--- src/rtl/pulse_pkg.sv ---
// Shared types and constants for the pulse_debouncer / pulse_extender pair.
// State encoding and default widths live here so both blocks agree.
package pulse_pkg;

  typedef enum logic [1:0] {
    STABLE_LOW,
    COUNT_HIGH,
    STABLE_HIGH,
    COUNT_LOW
  } pd_state_e;

  localparam int PD_VALUE_WIDTH       = 8;
  localparam int PD_DEFAULT_THRESHOLD = 4;

endpackage

--- src/rtl/sync_chain.sv ---
// Multi-flop synchroniser for a single asynchronous line.
// All stages clear to 0 on synchronous active-low reset.
module sync_chain #(
  parameter int STAGES = 2
) (
  input  logic clk,
  input  logic rst_n,
  input  logic d,
  output logic q
);

  logic [STAGES-1:0] r;

  always_ff @(posedge clk) begin
    if (!rst_n) begin
      r <= '0;
    end else begin
      r <= {r[STAGES-2:0], d};
    end
  end

  assign q = r[STAGES-1];

endmodule

--- src/rtl/pulse_debouncer.sv ---
// Synchronises and debounces a raw input, emitting one-cycle pulses
// on debounced rising/falling edges; threshold is run-time loadable.
module pulse_debouncer
  import pulse_pkg::*;
#(
  parameter int SYNC_STAGES       = 2,
  parameter int VALUE_WIDTH       = PD_VALUE_WIDTH,
  parameter int DEFAULT_THRESHOLD = PD_DEFAULT_THRESHOLD
) (
  input  logic                   in_clock,
  input  logic                   in_reset,
  input  logic                   in_set,
  input  logic [VALUE_WIDTH-1:0] in_value,
  output logic                   out_ack,
  input  logic                   in_signal,
  output logic                   out_level,
  output logic                   out_signal,
  output logic                   out_fall
);

  typedef logic [VALUE_WIDTH-1:0] val_t;

  localparam val_t ONE     = val_t'(1);
  localparam val_t THR_RST = val_t'(DEFAULT_THRESHOLD);

  logic s;

  sync_chain #(
    .STAGES(SYNC_STAGES)
  ) u_sync (
    .clk  (in_clock),
    .rst_n(in_reset),
    .d    (in_signal),
    .q    (s)
  );

  pd_state_e state, state_n;
  val_t      thr, thr_n;
  val_t      cnt, cnt_n;
  val_t      thr_eff;
  logic      set_d;
  logic      load;
  logic      level_n;
  logic      rise_n;
  logic      fall_n;
  logic      done;

  logic [VALUE_WIDTH:0] cnt_inc;

  assign load    = in_set & ~set_d;
  assign thr_eff = (thr == '0) ? ONE : thr;
  assign cnt_inc = {1'b0, cnt} + {{VALUE_WIDTH{1'b0}}, 1'b1};
  // Counter is 0 in both stable states, so done also covers threshold 1
  assign done    = cnt_inc >= {1'b0, thr_eff};

  always_comb begin
    state_n = state;
    thr_n   = thr;
    cnt_n   = cnt;
    level_n = out_level;
    rise_n  = 1'b0;
    fall_n  = 1'b0;
    if (load) begin
      thr_n   = in_value;
      cnt_n   = '0;
      state_n = out_level ? STABLE_HIGH : STABLE_LOW;
    end else begin
      unique case (state)
        STABLE_LOW: begin
          if (s) begin
            if (done) begin
              level_n = 1'b1;
              rise_n  = 1'b1;
              state_n = STABLE_HIGH;
            end else begin
              cnt_n   = cnt_inc[VALUE_WIDTH-1:0];
              state_n = COUNT_HIGH;
            end
          end
        end
        COUNT_HIGH: begin
          if (!s) begin
            cnt_n   = '0;
            state_n = STABLE_LOW;
          end else if (done) begin
            cnt_n   = '0;
            level_n = 1'b1;
            rise_n  = 1'b1;
            state_n = STABLE_HIGH;
          end else begin
            cnt_n = cnt_inc[VALUE_WIDTH-1:0];
          end
        end
        STABLE_HIGH: begin
          if (!s) begin
            if (done) begin
              level_n = 1'b0;
              fall_n  = 1'b1;
              state_n = STABLE_LOW;
            end else begin
              cnt_n   = cnt_inc[VALUE_WIDTH-1:0];
              state_n = COUNT_LOW;
            end
          end
        end
        COUNT_LOW: begin
          if (s) begin
            cnt_n   = '0;
            state_n = STABLE_HIGH;
          end else if (done) begin
            cnt_n   = '0;
            level_n = 1'b0;
            fall_n  = 1'b1;
            state_n = STABLE_LOW;
          end else begin
            cnt_n = cnt_inc[VALUE_WIDTH-1:0];
          end
        end
        default: begin
          cnt_n   = '0;
          state_n = STABLE_LOW;
        end
      endcase
    end
  end

  always_ff @(posedge in_clock) begin
    if (!in_reset) begin
      state      <= STABLE_LOW;
      thr        <= THR_RST;
      cnt        <= '0;
      set_d      <= 1'b0;
      out_level  <= 1'b0;
      out_signal <= 1'b0;
      out_fall   <= 1'b0;
      out_ack    <= 1'b0;
    end else begin
      state      <= state_n;
      thr        <= thr_n;
      cnt        <= cnt_n;
      set_d      <= in_set;
      out_level  <= level_n;
      out_signal <= rise_n;
      out_fall   <= fall_n;
      out_ack    <= load;
    end
  end

endmodule
--- config.mk ---
export PLATFORM = asap7
export DESIGN_NAME = pulse_debouncer
export DESIGN_NICKNAME = d
export VERILOG_FILES = /design/src/rtl/pulse_pkg.sv /design/src/rtl/sync_chain.sv /design/src/rtl/pulse_debouncer.sv
export SDC_FILE = /design/constraint.sdc
export NUM_CORES = 1
export LEC_CHECK = 0
export ABC_CLOCK_PERIOD_IN_PS = 470
export BUFFER_PORTS_ARGS = -buffer_cell BUFx2_ASAP7_75t_R
export CORE_MARGIN = 2.5
export CORE_UTILIZATION = 40
export CORNER = TC
export CTS_BUF_LIST = BUFx4_ASAP7_75t_R
export DETAILED_ROUTE_END_ITERATION = 10
export HOLD_SLACK_MARGIN = 6.0
export PLACE_DENSITY = 0.7
export SETUP_SLACK_MARGIN = 30.0
export SYNTH_ARGS = -nofsm -noshare
export SYNTH_HDL_FRONTEND = slang
export SYNTH_SLANG_ARGS = --single-unit
--- constraint.sdc ---
# times in ps, capacitances in fF
create_clock -name in_clock -period 470 [get_ports in_clock]
set_clock_uncertainty 15 [all_clocks]
set_input_delay 94 -clock in_clock [delete_from_list [all_inputs] [get_ports in_clock]]
set_output_delay 94 -clock in_clock [all_outputs]
set_load 5 [all_outputs]
==> results.md, run 1 <==
* Ant. Diodes at 0
* Fin. Hold Viols at 0
* Max Slew Vio Count at 0
* Hold Path Sink: u_sync.r[1]
* Outcome: complete, no violations
* Dpl cell area at about 22 um2
* Setup crit end kind: register
* Worst Tran Pin Value at between 90 and 100 ps
* Vias per cell at 6.06
* Die X-Extent at 12.0 um
* Crit path largest cell delay at 58 ps
* RSZ-0062 raised after global routing: yes
* Mapped Nets at 171
* Total GRT Usage at 2.99%
* Max FO, Critical Path at 5
* Reg-to-Reg Start: cnt[0]
* Wire per inst at 1.53 um
* Final setup TNS at 0 ps
* Worst min path class: register to register
* Area Growth Syn to Fin at 16.2%
* Initial Util at 41.8%
* Initial drt markers at 59
* Worst Path Buf+Inv at 1
* R2R depth at 11
* Worst skew pair latency at between 50 and 60 ps
* CP Launch Type: register
* Mean Syn Cell Area at 0.123 um2
* Mapped cell area at 19.5 um2
* Final min period at 434 ps
* DRC at 0
* Synth top area share at 37.4%
* Critical path class: register to register
* Vias in the first global route at 1258
* # setup viols final at 0
* Total vias in the final route at 1388
* Register clock-pin slew on the reported worst setup and hold paths at around 26 ps
* Relative slew slack at 70.5%
* PD cells at ~5300 mW/mm2
* Final worst-path cycle share at 92.3%
* Height of the chip at 12.0 um
* Final std cells w/o fill at 229
* Clock Tree Buf Depth at 2
* Critical path, cell by cell: OR4x2 > OR3x2 > NOR2x2 > FAx1 > AOI21x1 > OA21x2 > OA211x2 > BUFx6f > OR3x1 > OA211x2 > NOR2x1
* Peak supply drop at between 1 and 1.5 mV
* Die Area at 144 um2
* Dpl cells at 219
* Max-cap violations at 0
* Final Cell Area at 22.6 um2
* Nets@finish at 193
* # rows at 25
* CTS Sinks at 25
* Gpl congestion at about 0.49
* Share of cells above drive strength 1 at around two fifths
* Number of H-tree levels at 1
* Port bufs at 15
* Total grt overflow at 0
* Ports at 16
* Drt total wl at 351 um
* Sequential element share of the synthesized area at 37.4%
* Largest net degree at the start of global routing at 14
* Dominant cells by area after synthesis: DFFHQNx1 (37%), AND2x2 (7.2%), AND3x1 (6.3%), OA21x2 (5.8%), INVx1 (5.6%)
* Slowest stage cell, crit path: DFFHQNx1
* CTS root buffer: BUFx4
* CTS tree: built
* Critical Path AT at ~460 ps
* Synth Register Bits at 25
* R2r setup slk at roughly 36 ps
* ANT nets after route at 0
* Most frequent CP cell: OA211x2
* First-pass GRT wire length at 580 um
* Reg2reg end: out_level
* Critical path required time at 498 ps
* Min-delay src: u_sync.r[0]
* Achievable Freq at 2300 MHz
* Yosys warnings at 1
* Hold depth at 1
* Cell taking the most area after synthesis: DFFHQNx1
* Lkg Pwr at 21.9 nW
* Pre-Repair DR Iteration Count at 3
* Top Family by Delay on Critical Path: simple AND/OR/NAND/NOR gates
* Synth unique cells at 35
* Mapped Cells at between 150 and 200
* Inserted Clock Buffers at 3
* Core ar. at 46.7 um2
* Final HPWL from detailed placement at 268 um
[cells in the mapped netlist (all sizes together)]
cell and number:
AO21 6, AND2 16, OR2 2, AOI22 1, OA22 1, NAND2 5
OR4 1, AOI21 3, AO32 8, OA21 11, AND4 3, DFFHQN 25
INV 26, NOR2 5, OR3 8, OA211 4, NOR3 1, AND3 14
BUF 7, MAJ 1, AO221 1, OAI22 1, FA 1, XNOR2 3
AO22 2, OAI21 1, AND5 1
[stage by stage]
stage	total power, mW	hold WS, ps	utilization, %	setup slack, ps
2_1_floorplan	0.0852	33.4	-	30.0
3_3_place_gp	0.0874	34.6	46.4	32.2
3_5_place_dp	0.0876	35.0	46.4	22.5
4_1_cts	0.120	35.3	47.3	30.0
5_1_grt	0.123	37.0	48.5	23.6
6_report	0.120	34.9	48.5	36.1
[worst max path at each step]
| stage | from | to | cells after the start |
|---|---|---|---|
| 6_report | cnt[0] | out_level | 11 |
| 5_1_grt | cnt[1] | state[1] | 10 |
| 4_1_cts | cnt[2] | state[1] | 10 |
| 3_5_place_dp | cnt[2] | cnt[5] | 10 |
| 3_3_place_gp | cnt[2] | cnt[5] | 10 |
| 2_1_floorplan | cnt[1] | cnt[5] | 12 |
[where the power goes]
| group | switching, mW | internal, mW | total, mW |
|---|---|---|---|
| Clock | 0.0182 | 0.0154 | 0.0336 |
| Combinational | 0.00889 | 0.00919 | 0.0181 |
| Sequential | 0.00236 | 0.0655 | 0.0679 |
| Total | 0.0295 | 0.0901 | 0.120 |
[cell families after synthesis]
| logic type | synth area share (%) |
|---|---|
| buf+inv | 9.35 |
| fa+ha+maj | 1.72 |
| xor+xnor | 2.47 |
| simple gates | 26.6 |
| flops | 37.4 |
| compound gates | 22.5 |
[repair_timing]
item	4_1_cts	5_1_grt
setup endpoints to repair	8	9
pin swaps	0	4
gates cloned	0	1
setup buffers	0	5
gates resized for setup	1	0
hold buffers	0	0
[cell type report]
cell class	instances	area [um2]
Tap cell	50	1.46
Clock buffer	4	0.408
Inverter	26	1.15
Sequential cell	25	7.29
Fill cell	240	24.0
Timing Repair Buffer	23	1.85
Multi-Input combinational cell	101	10.5
[per-layer routing]
metal | vias up | share of wire, % | wire length (um) | global-route usage, %
M1 | 583 | - | - | -
M2 | 731 | 37 | 129 | 5.82
M3 | 63 | 50 | 175 | 6.04
M4 | 11 | 9.1 | 32 | 1.24
M5 | 0 | 3.7 | 13 | 1.38
M6 | 0 | 0 | 0 | 0
M7 | - | 0 | 0 | 0
[flip-flops by register name (all words and copies together), names as in the netlist]
register / count
set_d: 1
state: 2
thr: 8
out_ack: 1
out_signal: 1
u_sync.r: 2
cnt: 8
out_fall: 1
out_level: 1
[worst reg2reg max path, delay by kind of cell, from the launching register on]
kind / cells / stage delay [ps]
and+or+nand+nor: 5 / 158
buffers and inverters: 1 / 23
adders and majority gates: 1 / 49
DFF: 1 / 58
AOI/OAI and AO/OA: 4 / 121
[cells in the final DEF, fill, tap and decap left out]
master	count
AND2x2	16
BUFx4	4
OAI21x1	1
MAJx2	1
OR3x2	2
OR3x1	7
AOI22x1	1
OA21x2	11
NOR3x1	1
OR2x2	1
AO221x1	1
XNOR2x2	3
NOR2x1	4
FAx1	1
BUFx2	15
BUFx3	7
OAI22x1	1
AO21x1	5
OA211x2	4
AO22x2	1
AND5x1	1
INVx2	1
OR4x2	1
DFFHQNx1	25
AND3x1	14
OA22x2	1
BUFx6f	1
AO32x1	8
AOI21x1	3
AO21x2	1
OR2x4	1
AO22x1	1
NAND2x1	5
INVx1	25
NOR2x2	1
AND4x1	3
(Power assumes the default switching activity.)
==> run 2: changes to the inputs <==
--- a/config.mk
+++ b/config.mk
@@ -7,13 +7,13 @@
 export LEC_CHECK = 0
 export ABC_CLOCK_PERIOD_IN_PS = 470
 export BUFFER_PORTS_ARGS = -buffer_cell BUFx2_ASAP7_75t_R
-export CORE_MARGIN = 2.5
+export CORE_MARGIN = 0.75
 export CORE_UTILIZATION = 40
 export CORNER = TC
 export CTS_BUF_LIST = BUFx4_ASAP7_75t_R
 export DETAILED_ROUTE_END_ITERATION = 10
 export HOLD_SLACK_MARGIN = 6.0
-export PLACE_DENSITY = 0.7
+export PLACE_DENSITY = 0.63
 export SETUP_SLACK_MARGIN = 30.0
 export SYNTH_ARGS = -nofsm -noshare
 export SYNTH_HDL_FRONTEND = slang
==> constraint.sdc (replaced) <==
# times in ps, capacitances in fF
create_clock -name in_clock -period 470 [get_ports in_clock]
set_clock_uncertainty 15 [all_clocks]
set_input_delay 0 -clock in_clock [delete_from_list [all_inputs] [get_ports in_clock]]
set_output_delay 0 -clock in_clock [all_outputs]
set_load 5 [all_outputs]
==> results.md, run 2 (same netlist as run 1, synthesis figures left out) <==
* Total GRT Usage at 6.90% (+3.9 points)
* Initial drt markers at 10 (-83%)
* Largest net degree at the start of global routing at 14 (unchanged)
* Worst Tran Pin Value at 96.9 ps (+2.65 ps)
* Max FO, Critical Path at 7 (+2)
* Critical path, cell by cell: OR4x2 > OR3x2 > NOR2x2 > FAx1 > AOI21x1 > OA21x2 > OA211x2 > OR3x2 > AOI21x1 > OA21x2
* Core ar. at 47.0 um2 (+0.78%)
* DRC at 0 (unchanged)
* Slowest stage cell, crit path: DFFHQNx1
* Vias per cell at 5.79 (-4.5%)
* Final HPWL from detailed placement at 244 um (-9.0%)
* Commonest non-fill, non-tap cell in the layout: BUFx2
* Total vias in the final route at 1557 (+12%)
* Largest regs: cnt: 8 flops, thr: 8 flops
* Final worst-path cycle share at 91.1% (-1.2 points)
* Peak supply drop at 1.10 mV (-24%)
* Port bufs at 15 (unchanged)
* Ant. Diodes at 0 (unchanged)
* Max-cap violations at 0 (unchanged)
* Number of H-tree levels at 1 (unchanged)
* Gpl congestion at 0.517 (+4.8%)
* Final min period at 428 ps (-5.68 ps)
* Fin. Hold Viols at 0 (unchanged)
* Nets@finish at 233 (+21%)
* Die Area at 71.9 um2 (-50%)
* Total grt overflow at 0 (unchanged)
* Worst skew pair latency at 54 ps (about the same)
* Inserted Clock Buffers at 3 (unchanged)
* Pre-CTS setup slack at 24.2 ps (+1.74 ps)
* Setup crit end kind: register
* Vias in the first global route at 1535 (+22%)
* Initial Util at 41.5% (-0.32 points)
* Drt total wl at 379 um (+8.0%)
* Top Family by Delay on Critical Path: simple AND/OR/NAND/NOR gates
* Die X-Extent at 8.48 um (-29%)
* Register clock-pin slew on the reported worst setup and hold paths at 26 ps (about the same)
* Worst min path class: primary input to register
* Critical path required time at 498 ps (about the same)
* CTS tree: built
* Height of the chip at 8.48 um (-29%)
* Dpl cell area at 21.6 um2 (unchanged)
* ANT nets after route at 0 (unchanged)
* RSZ-0062 raised after global routing: yes
* Crit path largest cell delay at 58 ps (about the same)
* Final std cells w/o fill at 269 (+17%)
* # rows at 25 (unchanged)
* Commonest non-fill, non-tap cells in the layout: BUFx2 (59), INVx1 (25), DFFHQNx1 (25), AND2x2 (16), AND3x1 (14)
* # setup viols final at 0 (unchanged)
* Lkg Pwr at 24.4 nW (+12%)
* Setup WS post-layout at 41.8 ps (+5.68 ps)
* Share of cells above drive strength 1 at 51.6% (+11 points)
* First-pass GRT wire length at 623 um (+7.4%)
* Final Cell Area at 25.6 um2 (+13%)
* PD cells at 4930 mW/mm2 (-6.7%)
* Clock Tree Buf Depth at 2 (unchanged)
* Ports at 16 (unchanged)
* Max Slew Vio Count at 0 (unchanged)
* Filler Cells Inserted at 237 (-1.3%)
* Achievable Freq at 2340 MHz (+1.3%)
* Outcome: complete, no violations
* CTS Sinks at 25 (unchanged)
* Worst Path Buf+Inv at 0 (-1)
* Pre-Repair DR Iteration Count at 2 (-1)
* Relative slew slack at 69.7% (-0.83 points)
* Critical Path AT at 457 ps (-5 ps)
* Final setup TNS at 0 ps (unchanged)
* Critical path class: register to register
* CTS root buffer: BUFx4
* Dpl cells at 219 (unchanged)
* CP Launch Type: register
* Wire per inst at 1.41 um (-8.1%)
* Area Growth Syn to Fin at 31.2%
* Min Hold Slack at 14.4 ps (-20.5 ps)
==> run 2: cell types whose count changed in the layout (fill, tap and decap cells not counted) <==
cell    previous run  this run
BUFx2             15        59
NOR3x2             0         1
BUFx6f             1         0
BUFx3              7         4
NOR3x1             1         0
==> run 2: area by class of cell <==
class                   count  area, um2  area share [%]
clock buffers               4      0.408            1.60
inverters                  26       1.15            4.50
multi-input cells         101       10.6            41.5
flip-flops and latches     25       7.29            28.5
well taps                  50       1.46            5.70
repair buffers             63       4.65            18.2
==> run 2: per-stage QoR <==
stage                     power, mW  utilization (%)
final                         0.126             54.4
after global placement       0.0873             46.0
after detailed placement     0.0876             46.0
after floorplan              0.0852                -
after CTS                     0.125             53.7
after global routing          0.129             54.4
==> run 2: path summary, 6_finish.rpt <==
path	startpoint	end	slack [ps]	depth (start not counted)
setup / recovery	cnt[2]	cnt[6]	42	10
hold / removal	in_value[2]	thr[2]	14	7
setup reg to reg	cnt[2]	cnt[6]	42	10
hold reg to reg	u_sync.r[0]	u_sync.r[1]	34	1
==> run 2: routing by layer <==
metal | track usage (%) | vias to the layer above | wire, um
M1 | - | 662 | -
M4 | 1.19 | 9 | 16
M3 | 15.8 | 56 | 206
M6 | 0 | 0 | 0
M5 | 2.19 | 0 | 7
M7 | 0 | - | 0
M2 | 13.8 | 830 | 148
==> run 2: report_power, final <==
part           switching (mW)  leakage [nW]  internal (mW)  total (mW)
logic                  0.0108          18.4         0.0134      0.0242
clock network          0.0186         0.477         0.0154      0.0340
registers             0.00235          5.55         0.0655      0.0679
==> run 2: timing repair <==
action | 4_1_cts | 5_1_grt
endpoints found under the setup margin | 8 | 9
setup buffers | 0 | 1
hold buffers | 44 | 0
gates cloned | 0 | 1
endpoints found under the hold margin | 14 | 0
resized for setup | 1 | 1
pin swaps | 0 | 3
==> run 2: worst register-to-register path, stage by stage (launching register included) <==
cell and delay [ps]:
DFFHQNx1 58, OR4x2 55, OR3x2 45, NOR2x2 21, FAx1 49, AOI21x1 16
OA21x2 21, OA211x2 50, OR3x2 50, AOI21x1 16, OA21x2 23
==> run 3: changes to the inputs <==
--- a/config.mk
+++ b/config.mk
@@ -7,6 +7,7 @@
 export LEC_CHECK = 0
 export ABC_CLOCK_PERIOD_IN_PS = 470
 export BUFFER_PORTS_ARGS = -buffer_cell BUFx2_ASAP7_75t_R
+export CORE_ASPECT_RATIO = 1.75
 export CORE_MARGIN = 0.75
 export CORE_UTILIZATION = 40
 export CORNER = TC
==> results.md, run 3 (same netlist as run 1, synthesis figures left out) <==
* Outcome: complete, no violations
* Worst min path class: primary input to register
* Number of H-tree levels at 1 (unchanged)
* Port bufs at 15 (unchanged)
* Nets@finish at 236 (+1.3%)
* Filler Cells Inserted at 230 (-3.0%)
* First-pass GRT wire length at 632 um (+1.4%)
* Pre-CTS setup slack at 21.3 ps (-2.89 ps)
* Total grt overflow at 0 (unchanged)
* R2r setup slk at 42 ps (about the same)
* Core ar. at 46.7 um2 (-0.74%)
* Worst Tran Pin Value at 95.6 ps (-1.35 ps)
* Final HPWL from detailed placement at 252 um (+3.6%)
* Area of the multi-input gates at 10.6 um2 (unchanged)
* DRC at 0 (unchanged)
* Largest net degree at the start of global routing at 14 (unchanged)
* CTS root buffer: BUFx4
* Setup crit end kind: register
* # setup viols final at 0 (unchanged)
* Initial Util at 41.8% (+0.31 points)
* Pre-Repair DR Iteration Count at 3 (+1)
* Drt total wl at 388 um (+2.4%)
* Reg-to-Reg Start: cnt[1]
* Final setup TNS at 0 ps (unchanged)
* CTS tree: built
* Achievable Freq at 2330 MHz (about the same)
* Reg2reg end: cnt[6]
* R2R depth at 10 (unchanged)
* # rows at 33 (+32%)
* Share of cells above drive strength 1 at 52.3% (+0.65 points)
* Largest regs: cnt: 8 flops, thr: 8 flops
* Final Power at 0.127 mW (+0.49%)
* Final min period at 428 ps (+0.213 ps)
* Final worst-path cycle share at 91.2% (about the same)
* Commonest non-fill, non-tap cell in the layout: BUFx2
* Ant. Diodes at 0 (unchanged)
* ANT nets after route at 0 (unchanged)
* Relative slew slack at 70.1% (+0.42 points)
* Lkg Pwr at 25.0 nW (+2.4%)
* Total vias in the final route at 1588 (+2.0%)
* Die X-Extent at 6.78 um (-20%)
* Vias in the first global route at 1633 (+6.4%)
* Critical Path AT at 457 ps (about the same)
* Sequential Area at 7.29 um2 (unchanged)
* RSZ-0062 raised after global routing: no
* Critical path required time at 498 ps (about the same)
* Area Growth Syn to Fin at 34.9%
* Max Slew Vio Count at 0 (unchanged)
* Setup WS post-layout at 41.6 ps (-0.213 ps)
* Fin. Hold Viols at 0 (unchanged)
* CTS Sinks at 25 (unchanged)
* Min Hold Slack at 13.5 ps (-0.895 ps)
* Initial drt markers at 38 (+28)
* Register clock-pin slew on the reported worst setup and hold paths at 26 ps (about the same)
* Worst skew pair latency at 54 ps (about the same)
* Die Area at 72.8 um2 (+1.2%)
* Peak supply drop at 1.64 mV (+49%)
* Inserted Clock Buffers at 3 (unchanged)
* Total GRT Usage at 6.82% (-0.074 points)
* Wire per inst at 1.35 um (-4.4%)
* Max-cap violations at 0 (unchanged)
* Ports at 16 (unchanged)
* Hold depth at 7 (unchanged)
* Gpl congestion at 0.496 (-4.2%)
* Max FO, Critical Path at 7 (unchanged)
* Height of the chip at 10.7 um (+27%)
* PD cells at 4820 mW/mm2 (-2.3%)
* Critical path class: register to register
* Commonest non-fill, non-tap cells in the layout: BUFx2 (59), INVx1 (25), DFFHQNx1 (25), AND2x2 (16), AND3x1 (14)
* Vias per cell at 5.51 (-4.7%)
* CP Launch Type: register
* Clock Tree Buf Depth at 2 (unchanged)
* Hold Path Sink: thr[2]
* CP startpoint: cnt[1]
* Min-delay src: in_value[2]
[run 3: changes by cell type in the layout (fill, tap and decap cells not counted)]
| cell | previous run | this run |
|---|---|---|
| BUFx3 | 4 | 7 |
[run 3: layout make-up]
| cell class | instances | area share, % |
|---|---|---|
| Multi-Input combinational cell | 101 | 40.4 |
| Sequential cell | 25 | 27.7 |
| Timing Repair Buffer | 66 | 18.7 |
| Tap cell | 66 | 7.32 |
| Inverter | 26 | 4.38 |
| Clock buffer | 4 | 1.55 |
[run 3: how the worst max path moves through the flow]
stage,to,slack [ps],cells past startpoint
after detailed placement,cnt[5],21,10
after floorplan,cnt[5],30,12
final,cnt[6],42,10
after global routing,cnt[6],31,10
after global placement,cnt[5],31,10
after CTS,state[1],30,10
[run 3: critical path, stage by stage, from the launching register on]
cell and delay, ps:
DFFHQNx1 57, OR4x2 55, OR3x2 46, NOR2x2 15
FAx1 49, AOI21x1 16, OA21x2 21, OA211x2 52
OR3x2 50, AOI21x1 16, OA21x2 23
[run 3: what timing repair did]
item / CTS / global route
hold buffers: 44 / 0
setup endpoints to repair: 9 / 9
gates resized for setup: 1 / 1
pin swaps: 1 / 4
gates cloned: 0 / 1
setup buffers: 0 / 4
endpoints found under the hold margin: 14 / 0
[run 3: stage by stage]
step	cell area (um2)	cells	util [%]
final	26.3	288	56.4
after global routing	26.3	288	56.4
after CTS	25.7	283	55.1
after detailed placement	22.1	235	47.4
after global placement	22.1	235	47.4
after floorplan	19.5	158	-
[run 3: per-layer routing]
metal / global-route usage [%] / up-vias / wire, um
M7: 0 / - / 0
M6: 0 / 0 / 0
M5: 2.19 / 0 / 12
M4: 1.16 / 12 / 17
M3: 16.6 / 57 / 227
M2: 12.4 / 851 / 131
M1: - / 668 / -
[run 3: report_power, final]
part / internal, mW / switching (mW)
combinational: 0.0136 / 0.0110
clock: 0.0154 / 0.0189
sequential: 0.0655 / 0.00236
